[src/rtl/mips_cpu_alu_arbiter.sv]
// Two-port front end for one shared MIPS ALU: arbitrates requests, latches the
// winner's operands for the ALU, and holds the captured result until consumed.
module mips_cpu_alu_arbiter #(
  parameter bit RR_EN = 1'b1
) (
  input  logic        clk,
  input  logic        rst_n,

  input  logic        i_req0_valid,
  output logic        o_req0_ready,
  input  logic [4:0]  i_req0_op,
  input  logic [31:0] i_req0_a,
  input  logic [31:0] i_req0_b,
  input  logic [4:0]  i_req0_sa,

  input  logic        i_req1_valid,
  output logic        o_req1_ready,
  input  logic [4:0]  i_req1_op,
  input  logic [31:0] i_req1_a,
  input  logic [31:0] i_req1_b,
  input  logic [4:0]  i_req1_sa,

  output logic        o_rsp0_valid,
  input  logic        i_rsp0_ready,
  output logic [31:0] o_rsp0_result,
  output logic        o_rsp0_zero,
  output logic        o_rsp0_err,

  output logic        o_rsp1_valid,
  input  logic        i_rsp1_ready,
  output logic [31:0] o_rsp1_result,
  output logic        o_rsp1_zero,
  output logic        o_rsp1_err,

  output logic [4:0]  o_alu_op,
  output logic [31:0] o_alu_a,
  output logic [31:0] o_alu_b,
  output logic [4:0]  o_alu_sa,
  input  logic [31:0] i_alu_result,
  input  logic        i_alu_zero
);

  // state  | meaning
  // IDLE   | waiting for a request; only state that raises reqN_ready
  // EXEC   | latched operands on the ALU; result captured at end of cycle
  // RESP   | result presented to the owner until it takes it
  typedef enum logic [1:0] {
    S_IDLE = 2'd0,
    S_EXEC = 2'd1,
    S_RESP = 2'd2
  } state_t;

  localparam logic [4:0] OP_MAX = 5'd11;

  state_t      r_state;
  state_t      w_next;

  logic        r_owner;
  logic        r_last_grant;
  logic [4:0]  r_op;
  logic [31:0] r_a;
  logic [31:0] r_b;
  logic [4:0]  r_sa;
  logic [31:0] r_result;
  logic        r_zero;
  logic        r_err;

  logic        w_pick0;
  logic        w_pick1;
  logic        w_idle;
  logic        w_accept;
  logic        w_resp;
  logic        w_rsp_fire;

  // Port 1 wins when alone, or on a tie when round-robin says it is its turn.
  assign w_pick1    = i_req1_valid & (~i_req0_valid | (RR_EN & ~r_last_grant));
  assign w_pick0    = i_req0_valid & ~w_pick1;
  assign w_idle     = (r_state == S_IDLE);
  assign w_accept   = w_idle & (w_pick0 | w_pick1);
  assign w_resp     = (r_state == S_RESP);
  assign w_rsp_fire = w_resp & (r_owner ? i_rsp1_ready : i_rsp0_ready);

  // Ready is combinational from the request inputs, so reset must mask it directly.
  assign o_req0_ready = rst_n & w_idle & w_pick0;
  assign o_req1_ready = rst_n & w_idle & w_pick1;

  always_ff @(posedge clk or negedge rst_n) begin
    if (!rst_n) begin
      r_state <= S_IDLE;
    end else begin
      r_state <= w_next;
    end
  end

  always_comb begin
    w_next = r_state;
    case (r_state)
      S_IDLE:  if (w_accept) w_next = S_EXEC;
      S_EXEC:  w_next = S_RESP;
      S_RESP:  if (w_rsp_fire) w_next = S_IDLE;
      default: w_next = S_IDLE;
    endcase
  end

  always_ff @(posedge clk or negedge rst_n) begin
    if (!rst_n) begin
      r_owner      <= 1'b0;
      r_last_grant <= 1'b1;
      r_op         <= 5'd0;
      r_a          <= 32'd0;
      r_b          <= 32'd0;
      r_sa         <= 5'd0;
      r_result     <= 32'd0;
      r_zero       <= 1'b0;
      r_err        <= 1'b0;
    end else begin
      if (w_accept) begin
        r_owner      <= w_pick1;
        r_last_grant <= w_pick1;
        r_op         <= w_pick1 ? i_req1_op : i_req0_op;
        r_a          <= w_pick1 ? i_req1_a  : i_req0_a;
        r_b          <= w_pick1 ? i_req1_b  : i_req0_b;
        r_sa         <= w_pick1 ? i_req1_sa : i_req0_sa;
      end
      if (r_state == S_EXEC) begin
        // Undefined opcodes never trust the ALU: report a clean zero result.
        if (r_op > OP_MAX) begin
          r_err    <= 1'b1;
          r_result <= 32'd0;
          r_zero   <= 1'b1;
        end else begin
          r_err    <= 1'b0;
          r_result <= i_alu_result;
          r_zero   <= i_alu_zero;
        end
      end
    end
  end

  assign o_alu_op = r_op;
  assign o_alu_a  = r_a;
  assign o_alu_b  = r_b;
  assign o_alu_sa = r_sa;

  assign o_rsp0_valid  = w_resp & ~r_owner;
  assign o_rsp0_result = o_rsp0_valid ? r_result : 32'd0;
  assign o_rsp0_zero   = o_rsp0_valid & r_zero;
  assign o_rsp0_err    = o_rsp0_valid & r_err;

  assign o_rsp1_valid  = w_resp & r_owner;
  assign o_rsp1_result = o_rsp1_valid ? r_result : 32'd0;
  assign o_rsp1_zero   = o_rsp1_valid & r_zero;
  assign o_rsp1_err    = o_rsp1_valid & r_err;

endmodule

[config.mk]
export PLATFORM = asap7
export DESIGN_NAME = mips_cpu_alu_arbiter
export DESIGN_NICKNAME = d
export VERILOG_FILES = /design/src/rtl/mips_cpu_alu_arbiter.sv
export SDC_FILE = /design/constraint.sdc
export NUM_CORES = 1
export LEC_CHECK = 0
export BUFFER_PORTS_ARGS = -buffer_cell BUFx4_ASAP7_75t_R
export CAP_MARGIN = 20
export CORE_UTILIZATION = 41
export CORNER = TC
export CTS_CLUSTER_DIAMETER = 20
export CTS_CLUSTER_SIZE = 14
export DETAILED_ROUTE_END_ITERATION = 7
export GPL_TIMING_DRIVEN = 0
export PLACE_DENSITY_LB_ADDON = 0.25
export RECOVER_POWER = 25
export SLEW_MARGIN = 20
export SYNTH_ARGS = -nofsm -noshare
export SYNTH_HDL_FRONTEND = slang
export SYNTH_SLANG_ARGS = --single-unit
[constraint.sdc]
# times in ps, capacitances in fF
create_clock -name clk -period 300 [get_ports clk]
set_clock_uncertainty 5 [all_clocks]
set_input_delay 45 -clock clk [delete_from_list [all_inputs] [get_ports clk]]
set_output_delay 45 -clock clk [all_outputs]
set_load 2 [all_outputs]
Word level (Yosys, flattened, before mapping)
Index checks and enable logic that the tools add are counted.
Widths: inputs -> output; s select.
{"block": "totals", "ramBits": 0, "n_memories": 0, "output_inout_bits": 146, "romBits": 0, "latch_bits": 0, "word_cells": 49, "regBits": 112, "inputBits": 187}
{"block": "op_classes", "div": 0, "bitwise": 19, "n_eq_ne": 4, "mul": 0, "n_shift": 0, "mux": 13, "reduce_logical": 2, "order_cmp": 1, "n_addsub": 0}
{"op": "$mux 32", "n": 5}
{"op": "$and 1x1->1", "n": 13}
{"op": "$mux 5", "n": 2}
{"op": "$pmux 2 s3", "n": 1}
{"op": "$gt 5x4->1 const B", "n": 1}
{"op": "$mux 2", "n": 2}
{"op": "$ne 2x1->1 const B", "n": 2}
{"op": "$not 1->1", "n": 4}
{"op": "$mux 1", "n": 3}
{"op": "$eq 2x1->1 const B", "n": 1}
{"op": "$eq 2x2->1 const B", "n": 1}
{"op": "$logic_not 2->1", "n": 1}
{"op": "$or 1x1->1", "n": 2}
{"op": "$reduce_and 2->1", "n": 1}

Longest topological paths before layout
Gate-level depths: netlist of run 1.
{"block": "logic_depth", "ltp_word": 9, "depth_mapped": 6}

Worst setup path before layout of run 1
Ideal clock, no wire load.
{"block": "synth_timing", "path_kind": "register to output", "startpoint": "register r_state[1]", "endpoint": "output port o_rsp0_result[10]", "stages_incl_launch_ff": 5, "arrival_time_ps": 207.1, "path_slack_ps": 42.9, "path_cell_list": "DFFASRHQNx1 OR3x1 BUFx2 BUFx2 NOR2x1"}
{"block": "synth_between", "elab_chain_len": 3}
{"item": "from (decl)", "line": "55", "source": "state_t r_state;"}
{"item": "from (signal assigned)", "line": "91", "source": "r_state <= w_next;"}
{"item": "$eq 2x2->1", "line": "80", "source": "assign w_resp = (r_state == S_RESP);"}
{"item": "$and 1x1->1", "line": "145", "source": "assign o_rsp0_valid = w_resp & ~r_owner;"}
{"item": "$mux 32", "line": "146", "source": "assign o_rsp0_result = o_rsp0_valid ? r_result : 32'd0;"}
{"item": "to (decl)", "line": "25", "source": "output logic [31:0] o_rsp0_result,"}
Every way passes these cells.

Worst setup path in the final report of run 1
{"block": "layout_timing", "startpoint": "register r_state[0]", "endpoint": "output port o_rsp0_result[4]"}
Same word-level chain as after synthesis.

==> results of run 1 <==
-- cell families (layout without fill, tap and decap cells) --
| kind of cell | after synthesis | in the layout |
|---|---|---|
| buf+inv | 161 | 572 |
| other cells | 1 | 112 |
| simple gates | 152 | 152 |
| flops | 112 | 112 |
| compound gates | 191 | 191 |
-- flip-flops by register name, summed over array words and instances (netlist names), 2 cells and up --
signal,cells
o_alu_a,32
o_alu_b,32
r_result,32
o_alu_op,5
o_alu_sa,5
r_state,2
-- timing repair --
action / in CTS / in global routing
pin swaps: 2 / 3
gates resized for setup: 62 / 9
cloned: 6 / 0
hold buffers: 37 / 0
endpoints found under the hold margin: 51 / 0
setup buffers: 11 / 9
endpoints found under the setup margin: 72 / 72
-- area by class of cell --
type	count	share of cell area, %
tie	112	3.56
buffer	44	3.04
multi-input combinational	343	26.5
inverter	114	3.65
tap	106	2.24
clock buffer	12	1.07
timing repair buffer	398	28.8
clock inverter	4	0.307
sequential	112	30.8
-- tightest hold or removal path, cell delays in order --
cell and delay (ps):
BUFx2 15, BUFx4 24, AO22x2 19
-- power by group --
part	switching [mW]	internal, mW	total, mW
Combinational	0.657	0.837	1.49
Clock	0.154	0.0995	0.253
Sequential	0.108	0.732	0.840
-- Yosys cell counts, types with 8 or more instances --
master,instances
BUFx3,13
INVx1,113
AO22x2,24
AND2x2,75
NOR2x1,69
BUFx2,32
DFFASRHQNx1,112
OA22x2,74
AO21x1,77
AO22x1,8
-- per-layer routing --
metal,GRT usage (%),vias up,part of all wire (%),wire length [µm]
M7,0,-,0,0
M6,0,0,0,0
M5,5.85,2,8.4,210
M4,5.95,191,14,357
M3,19.0,608,42,1060
M2,23.2,3984,35,871
M1,-,2920,-,-
-- final timing paths --
path                                  start  depth (start not counted)               end
setup reg to reg                 r_state[1]                          7       o_alu_a[16]
setup / recovery                 r_state[0]                          6  o_rsp0_result[4]
max in group asynchronous             rst_n                          5       o_alu_a[26]
min in group asynchronous             rst_n                          4       o_alu_b[26]
hold / removal             i_alu_result[23]                          3      r_result[23]
hold reg to reg                      r_zero                          1            r_zero
-- per-stage QoR --
step	setup TNS (ps)	cells	setup slack [ps]	total power [mW]	cell area (µm²)
after floorplan	0	728	42.9	1.76	92.5
after global placement	-27.3	1166	-15.7	2.25	129
after detailed placement	0	1169	1.65	2.26	130
after CTS	-1707	1238	-30.4	2.58	138
after global routing	-2425	1245	-38.7	2.68	138
final	-1537	1245	-25.8	2.59	138
==> impl_metrics.env, run 1 <==
export IMPL_path_clk_slew_ps=33
export IMPL_crit_path_start_kind="flop"
export IMPL_critPathBufInv=4
export IMPL_status="complete, but fails checks"
export IMPL_antennaDiodeCount=0
export IMPL_globalRouteOverflowTotal=0
export IMPL_drtAntennaViolNets=0
export IMPL_violations="negative setup slack"
export IMPL_drc_errors=0
export IMPL_setup_viol_count_final=69
export IMPL_worstSkewPairLatency_ps=67
export IMPL_post_drt_wl_per_cell_um=2.01
export IMPL_grt_pass1_wl_um=3850
export IMPL_tightest_slew_ps=162
export IMPL_cts_tree="built"
export IMPL_fin_ws_ps=-25.8
export IMPL_finalCritPeriodShare_pct=109
export IMPL_timing_hold_ws_ps=8.53
export IMPL_fmax_ghz=3.07
export IMPL_die_area_um2=276
export IMPL_cts_buffers=9
export IMPL_grt_pass1_vias=7564
export IMPL_relSlewSlack_pct=49.2
export IMPL_synth_distinct_cells=25
export IMPL_worst_ep_arrival_time_ps=276
export IMPL_first_iter_violations=91
export IMPL_finish_utilization_pct=66.0
export IMPL_cpMaxStageDelayCell="DFFASRHQNx1"
export IMPL_hpwl_um=1960
export IMPL_r2r_setup_slack_ps=22
export IMPL_seq_area_um2=42.5
export IMPL_synth_comb_area_leader="compound AO/OA/AOI/OAI gates"
export IMPL_ys_flop_type="DFFASRHQNx1"
export IMPL_ys_warn_count=1
export IMPL_synth_simple_area_share_pct=15.3
export IMPL_hp_class="input pin to flop"
export IMPL_final_common_cell="BUFx4"
export IMPL_post_route_min_period_ps=326
export IMPL_start_util_pct=42.0
export IMPL_slew_violations=0
export IMPL_cts_htree_levels=3
export IMPL_synth_compound_area_share_pct=26.3
export IMPL_cpPeakStageDelay_ps=68
export IMPL_die_h_um=16.6
export IMPL_synthAdderAreaFrac_pct=0
export IMPL_synthXorXnorAreaFrac_pct=0
export IMPL_async_flop_share_pct=100
export IMPL_first_pass_iters=4
export IMPL_drive_gt1_share_pct=56.2
export IMPL_ys_top_cells_by_area="DFFASRHQNx1 (48%), OA22x2 (12%), AO21x1 (7.7%), AND2x2 (7.5%), NOR2x1 (6.9%)"
export IMPL_worst_setup_path_type="flop to output pin"
export IMPL_grt_max_degree=35
export IMPL_synthesis_area_um2=87.6
export IMPL_synth_top_cell_area_share_pct=48.5
export IMPL_io_buffers=332
export IMPL_cts_sinks=112
export IMPL_postRouteWirelength_um=2500
export IMPL_final_cell_mix="BUFx4 (326), DFFASRHQNx1 (112), TIEHIx1 (112)"
export IMPL_syn_area_per_cell_um2=0.142
export IMPL_fillers=1132
export IMPL_synth_seq_cells=112
export IMPL_syn2layout_area_growth_pct=57.2
export IMPL_clk_path_buf_depth=2
export IMPL_final_hold_viol_count=0
export IMPL_p_per_area_nw_per_um2=18800
export IMPL_core_area_um2=209
export IMPL_p_leak_nw=115
export IMPL_rows=53
export IMPL_crit_path_end_kind="output pin"
export IMPL_gr_usage_all_layers_pct=10.8
export IMPL_multi_input_area_um2=36.5
export IMPL_synthCells=617
export IMPL_cts_root_buf="BUFx4"
export IMPL_path_common_cell="BUFx6f"
export IMPL_viasPerCell=6.19
export IMPL_rsz0062_at_grt="yes"
export IMPL_via_count=7705
export IMPL_die_w_um=16.6
export IMPL_crit_chain="INVx2 > OR3x1 > BUFx6f > BUFx6f > NOR2x1 > BUFx4"
export IMPL_peakVddDrop_v=0.00568
export IMPL_gp_congestion=0.564
export IMPL_worstPathMaxFanout=10
export IMPL_cp_required_ps=250
export IMPL_nets=1321
export IMPL_synth_top_area_cell="DFFASRHQNx1"
export IMPL_critPathTopFamily="buffers and inverters"
export IMPL_seq_area_frac_synth_pct=48.5
export IMPL_maxCapViolCount=0
export IMPL_io_pins=333
Note: power is estimated with default switching activity, not from simulation.
==> run 2, diff against run 1 <==
--- a/config.mk
+++ b/config.mk
@@ -5,6 +5,7 @@
 export SDC_FILE = /design/constraint.sdc
 export NUM_CORES = 1
 export LEC_CHECK = 0
+export ABC_AREA = 1
 export BUFFER_PORTS_ARGS = -buffer_cell BUFx4_ASAP7_75t_R
 export CAP_MARGIN = 20
 export CORE_UTILIZATION = 41
==> impl_metrics.env, run 2 <==
export IMPL_status="complete, but fails checks"
export IMPL_violations="negative setup slack"
export IMPL_hpwl_um=2180
export IMPL_clk_path_buf_depth=2
export IMPL_fmax_ghz=2.98
export IMPL_synthTopCellsByCount="OAI21x1 (225), INVx1 (116), NOR2x1 (113)"
export IMPL_viasPerCell=6.22
export IMPL_reg2reg_depth=7
export IMPL_yosys_cell_count_top_type="OAI21x1"
export IMPL_rsz0062_at_grt="yes"
export IMPL_cts_htree_levels=3
export IMPL_final_hold_viol_count=0
export IMPL_synthCells=738
export IMPL_syn_area_per_cell_um2=0.136
export IMPL_p_leak_nw=150
export IMPL_globalRouteOverflowTotal=0
export IMPL_syn2layout_area_growth_pct=68.6
export IMPL_final_cell_mix="BUFx4 (270), OAI21x1 (225), BUFx2 (221)"
export IMPL_cts_sinks=112
export IMPL_synth_top_cell_area_share_pct=42.4
export IMPL_dp_cells=1297
export IMPL_via_count=9447
export IMPL_drive_gt1_share_pct=48.8
export IMPL_setup_viol_count_final=72
export IMPL_worstSkewPairLatency_ps=68
export IMPL_cp_required_ps=250
export IMPL_io_pins=333
export IMPL_timing_hold_ws_ps=6.21
export IMPL_io_buffers=332
export IMPL_grt_pass1_wl_um=4710
export IMPL_async_flop_share_pct=100
export IMPL_fin_tns_setup_ps=-2065
export IMPL_cts_buffers=9
export IMPL_p_per_area_nw_per_um2=18300
export IMPL_hp_class="input pin to async pin"
export IMPL_grt_max_degree=45
export IMPL_ys_top_cells_by_area="DFFASRHQNx1 (42%), OAI21x1 (26%), NOR2x1 (9.9%), INVx1 (5.1%), OAI22x1 (4.7%)"
export IMPL_peakVddDrop_v=0.00656
export IMPL_crit_path_start_kind="flop"
export IMPL_synthesis_area_um2=100
export IMPL_first_iter_violations=101
export IMPL_slew_violations=0
export IMPL_post_route_min_period_ps=335
export IMPL_post_drt_wl_per_cell_um=2.06
export IMPL_drc_errors=0
export IMPL_rows=57
export IMPL_antennaDiodeCount=0
export IMPL_cts_tree="built"
export IMPL_die_h_um=17.6
export IMPL_synth_distinct_cells=16
export IMPL_placed_cell_area_um2=143
export IMPL_core_area_um2=239
export IMPL_ys_flop_type="DFFASRHQNx1"
export IMPL_nets=1588
export IMPL_crit_path_end_kind="output pin"
export IMPL_fin_area_um2=169
export IMPL_finalCritPeriodShare_pct=112
export IMPL_postRouteWirelength_um=3130
export IMPL_final_cells=1520
export IMPL_seq_area_frac_synth_pct=42.4
export IMPL_gp_congestion=0.554
export IMPL_die_area_um2=310
export IMPL_fin_ws_ps=-35.0
export IMPL_cts_root_buf="BUFx4"
export IMPL_final_common_cell="BUFx4"
export IMPL_finish_utilization_pct=70.4
export IMPL_drtAntennaViolNets=0
export IMPL_maxCapViolCount=0
export IMPL_tightest_slew_ps=203
export IMPL_ys_warn_count=1
export IMPL_first_pass_iters=3
export IMPL_die_w_um=17.6
export IMPL_path_clk_slew_ps=32
export IMPL_gr_usage_all_layers_pct=12.0
export IMPL_worstPathMaxFanout=5
export IMPL_place_ws_ps=-6.24
export IMPL_grt_pass1_vias=9317
export IMPL_synth_top_area_cell="DFFASRHQNx1"
export IMPL_start_util_pct=41.8
export IMPL_finalPower_mw=3.08
export IMPL_worst_ep_arrival_time_ps=285
export IMPL_synth_seq_cells=112
export IMPL_worst_setup_path_type="flop to output pin"
export IMPL_relSlewSlack_pct=36.4
## run 2: changes by cell type after synthesis, moves of 3 or more
cell and delta:
AO22x2 -24, OAI22x1 +32, AND2x2 -39, BUFx2 +14, BUFx3 -3, AO22x1 -8
OAI21x1 +223, AO21x1 -73, NAND2x1 +33, INVx1 +3, OA22x2 -74, NOR2x1 +44
## run 2: critical path, stage by stage (launching register included)
cell         delay, ps
DFFASRHQNx1         66
BUFx3               24
OR3x1               37
BUFx6f              30
BUFx12f             23
NOR2x1              13
BUFx4f              21
## run 2: worst paths after layout
check                             start               end  slack [ps]
max reg2reg                  r_state[0]       o_alu_a[25]          10
min                               rst_n       r_result[5]           6
max in group asynchronous         rst_n      r_last_grant         152
min reg2reg                  o_alu_b[9]        o_alu_b[9]          58
max                          r_state[1]  o_rsp1_result[3]         -35
min in group clk           i_req1_b[28]       o_alu_b[28]          10
## run 2: power by group
group          total [mW]  internal, mW  switching, mW
clock network       0.238        0.0889          0.149
logic                2.00         0.885           1.12
registers           0.845         0.723          0.122
total                3.08          1.70           1.39
## run 2: logic make-up after synthesis
group                  after synthesis  synth area share (%)
buffers and inverters              174                  9.59
flip-flops                         112                  42.4
other                                1                0.0437
AND/OR/NAND/NOR                    188                  16.4
AO/OA/AOI/OAI                      263                  31.5
## run 2: metal layers
layer	wire length [µm]	vias to the layer above	GRT usage, %
M1	-	3555	-
M2	997	4965	24.5
M3	1520	733	24.7
M4	424	194	5.92
M5	180	0	3.88
M6	0	0	0
M7	0	-	0
## run 2: area by class of cell
type,count,area (µm²)
Fill cell,1138,70.7
Timing Repair Buffer,543,53.9
Multi-Input combinational cell,451,51.7
Sequential cell,112,42.5
Buffer,56,5.51
Inverter,116,5.16
Tie cell,112,4.90
Tap cell,114,3.32
Clock buffer,12,1.37
Clock inverter,4,0.321
## run 2: repair_timing
action                                  4_1_cts  5_1_grt
setup buffers                                16        3
endpoints found under the setup margin       72      118
hold buffers                                183        0
endpoints found under the hold margin       136        0
gates cloned                                  7        0
pin swaps                                     6        1
resized for setup                           222       43
==> run 3, diff against run 2 <==
--- a/config.mk
+++ b/config.mk
@@ -16,6 +16,7 @@
 export GPL_TIMING_DRIVEN = 0
 export PLACE_DENSITY_LB_ADDON = 0.25
 export RECOVER_POWER = 25
+export REMOVE_ABC_BUFFERS = 1
 export SLEW_MARGIN = 20
 export SYNTH_ARGS = -nofsm -noshare
 export SYNTH_HDL_FRONTEND = slang
==> impl_metrics.env, run 3 (synthesis results as in run 2) <==
export IMPL_status="complete, but fails checks"
export IMPL_violations="negative setup slack"
export IMPL_swShare_pct=43.3
export IMPL_cp_required_ps=250
export IMPL_finalCritPeriodShare_pct=116
export IMPL_p_leak_nw=151
export IMPL_reg2reg_depth=11
export IMPL_placed_cell_area_um2=147
export IMPL_fmax_ghz=2.88
export IMPL_drive_gt1_share_pct=49.5
export IMPL_startpoint="r_state[0]"
export IMPL_tightest_slew_ps=237
export IMPL_worstSkewPairLatency_ps=69
export IMPL_gp_congestion=0.549
export IMPL_finalPower_mw=3.31
export IMPL_path_clk_slew_ps=36
export IMPL_r2r_start="r_state[1]"
export IMPL_crit_path_end_kind="output pin"
export IMPL_post_route_min_period_ps=347
export IMPL_postRouteWirelength_um=3180
export IMPL_globalRouteOverflowTotal=0
export IMPL_post_drt_wl_per_cell_um=2.06
export IMPL_first_iter_violations=94
export IMPL_setup_viol_count_final=68
export IMPL_p_sw_mw=1.43
export IMPL_core_area_um2=239
export IMPL_final_cell_mix="BUFx4 (300), OAI21x1 (225), BUFx2 (185)"
export IMPL_endpoint="o_rsp0_result[6]"
export IMPL_power_frac_seq_pct=25.4
export IMPL_cts_root_buf="BUFx4"
export IMPL_drc_errors=0
export IMPL_crit_path_start_kind="flop"
export IMPL_grt_pass1_vias=9212
export IMPL_hp_class="input pin to flop"
export IMPL_final_common_cell="BUFx4"
export IMPL_relSlewSlack_pct=25.8
export IMPL_die_area_um2=310
export IMPL_combPwrFrac_pct=67.0
export IMPL_worst_ep_arrival_time_ps=297
export IMPL_viasPerCell=6.24
export IMPL_slew_violations=0
export IMPL_final_hold_viol_count=0
export IMPL_nets=1608
export IMPL_maxCapViolCount=0
export IMPL_cts_sinks=112
export IMPL_clk_path_buf_depth=2
export IMPL_start_util_pct=41.8
export IMPL_hpwl_um=2160
export IMPL_clock_power_share_pct=7.6
export IMPL_fin_area_um2=172
export IMPL_die_w_um=17.6
export IMPL_first_pass_iters=3
export IMPL_drtAntennaViolNets=0
export IMPL_finish_utilization_pct=71.7
export IMPL_p_int_mw=1.88
export IMPL_io_pins=333
export IMPL_antennaDiodeCount=0
export IMPL_gr_usage_all_layers_pct=12.2
export IMPL_r2r_setup_slack_ps=4
export IMPL_cts_tree="built"
export IMPL_io_buffers=332
export IMPL_via_count=9602
export IMPL_cts_htree_levels=3
export IMPL_die_h_um=17.6
export IMPL_grt_pass1_wl_um=4800
export IMPL_rows=57
export IMPL_grt_max_degree=46
export IMPL_regToRegEndpoint="o_alu_b[27]"
export IMPL_p_per_area_nw_per_um2=19300
export IMPL_syn2layout_area_growth_pct=71.6
export IMPL_rsz0062_at_grt="yes"
export IMPL_fin_ws_ps=-47.3
export IMPL_cts_buffers=9
export IMPL_worst_setup_path_type="flop to output pin"
export IMPL_peakVddDrop_v=0.00742
export IMPL_worstPathMaxFanout=6
run 3: worst max-delay path: stages (launching register included):
cell and delay [ps]:
DFFASRHQNx1 67, BUFx3 32, NAND2x2 30, NOR2x2 25, BUFx6f 26, AND2x2 21
BUFx4 26
run 3: timing repair:
action,CTS,global route
gates resized for setup,107,45
endpoints found under the setup margin,162,134
setup buffers,25,26
cloned,6,1
hold buffers,183,7
hold endpoints to repair,130,7
pin swaps,7,5
run 3: how the worst min path moves through the flow:
stage                             from            to  slack (ps)  cells past startpoint
after floorplan                  rst_n  r_last_grant          13                      0
after global placement    r_last_grant  r_last_grant          52                      1
after detailed placement  r_last_grant  r_last_grant          55                      1
after CTS                 i_req1_op[0]   o_alu_op[0]           6                      4
after global routing      i_req1_a[28]   o_alu_a[28]           3                      4
final                     i_req1_a[28]   o_alu_a[28]           7                      4
run 3: power by group through the flow:
stage               clock (mW)  combinational, mW  sequential [mW]
global placement             0               1.34            0.821
finish                   0.251               2.22            0.841
floorplan                    0               1.03            0.817
global route             0.264               2.31            0.851
CTS                      0.253               2.13            0.833
detailed placement           0               1.85            0.848
run 3: cell type report:
| class | count | area (µm²) |
|---|---|---|
| fillers | 1056 | 67.7 |
| repair buffers | 613 | 62.8 |
| multi-input cells | 453 | 50.6 |
| flip-flops and latches | 112 | 42.5 |
| inverters | 116 | 5.31 |
| tie cells | 112 | 4.90 |
| well taps | 114 | 3.32 |
| clock buffers | 12 | 1.37 |
| clock inverters | 4 | 0.437 |
| repair inverters | 4 | 0.437 |
run 3: per-stage QoR:
stage                     setup TNS, ps  instances  hold WS (ps)  worst slack (ps)
after detailed placement          -6893       1293          54.7             -92.6
after CTS                         -2593       1519          6.30             -47.2
after global routing              -3421       1540          3.07             -57.3
final                             -2582       1540          7.34             -47.3
after global placement          -102930       1237          52.3             -1259
after floorplan                  -74554        791          13.3              -938
run 3: layer usage:
| layer | track usage [%] | vias to the layer above | routed length (µm) |
|---|---|---|---|
| M1 | - | 3597 | - |
| M2 | 26.2 | 5088 | 1000 |
| M3 | 24.5 | 769 | 1550 |
| M4 | 5.65 | 148 | 487 |
| M5 | 3.48 | 0 | 136 |
| M6 | 0 | 0 | 0 |
| M7 | 0 | - | 0 |
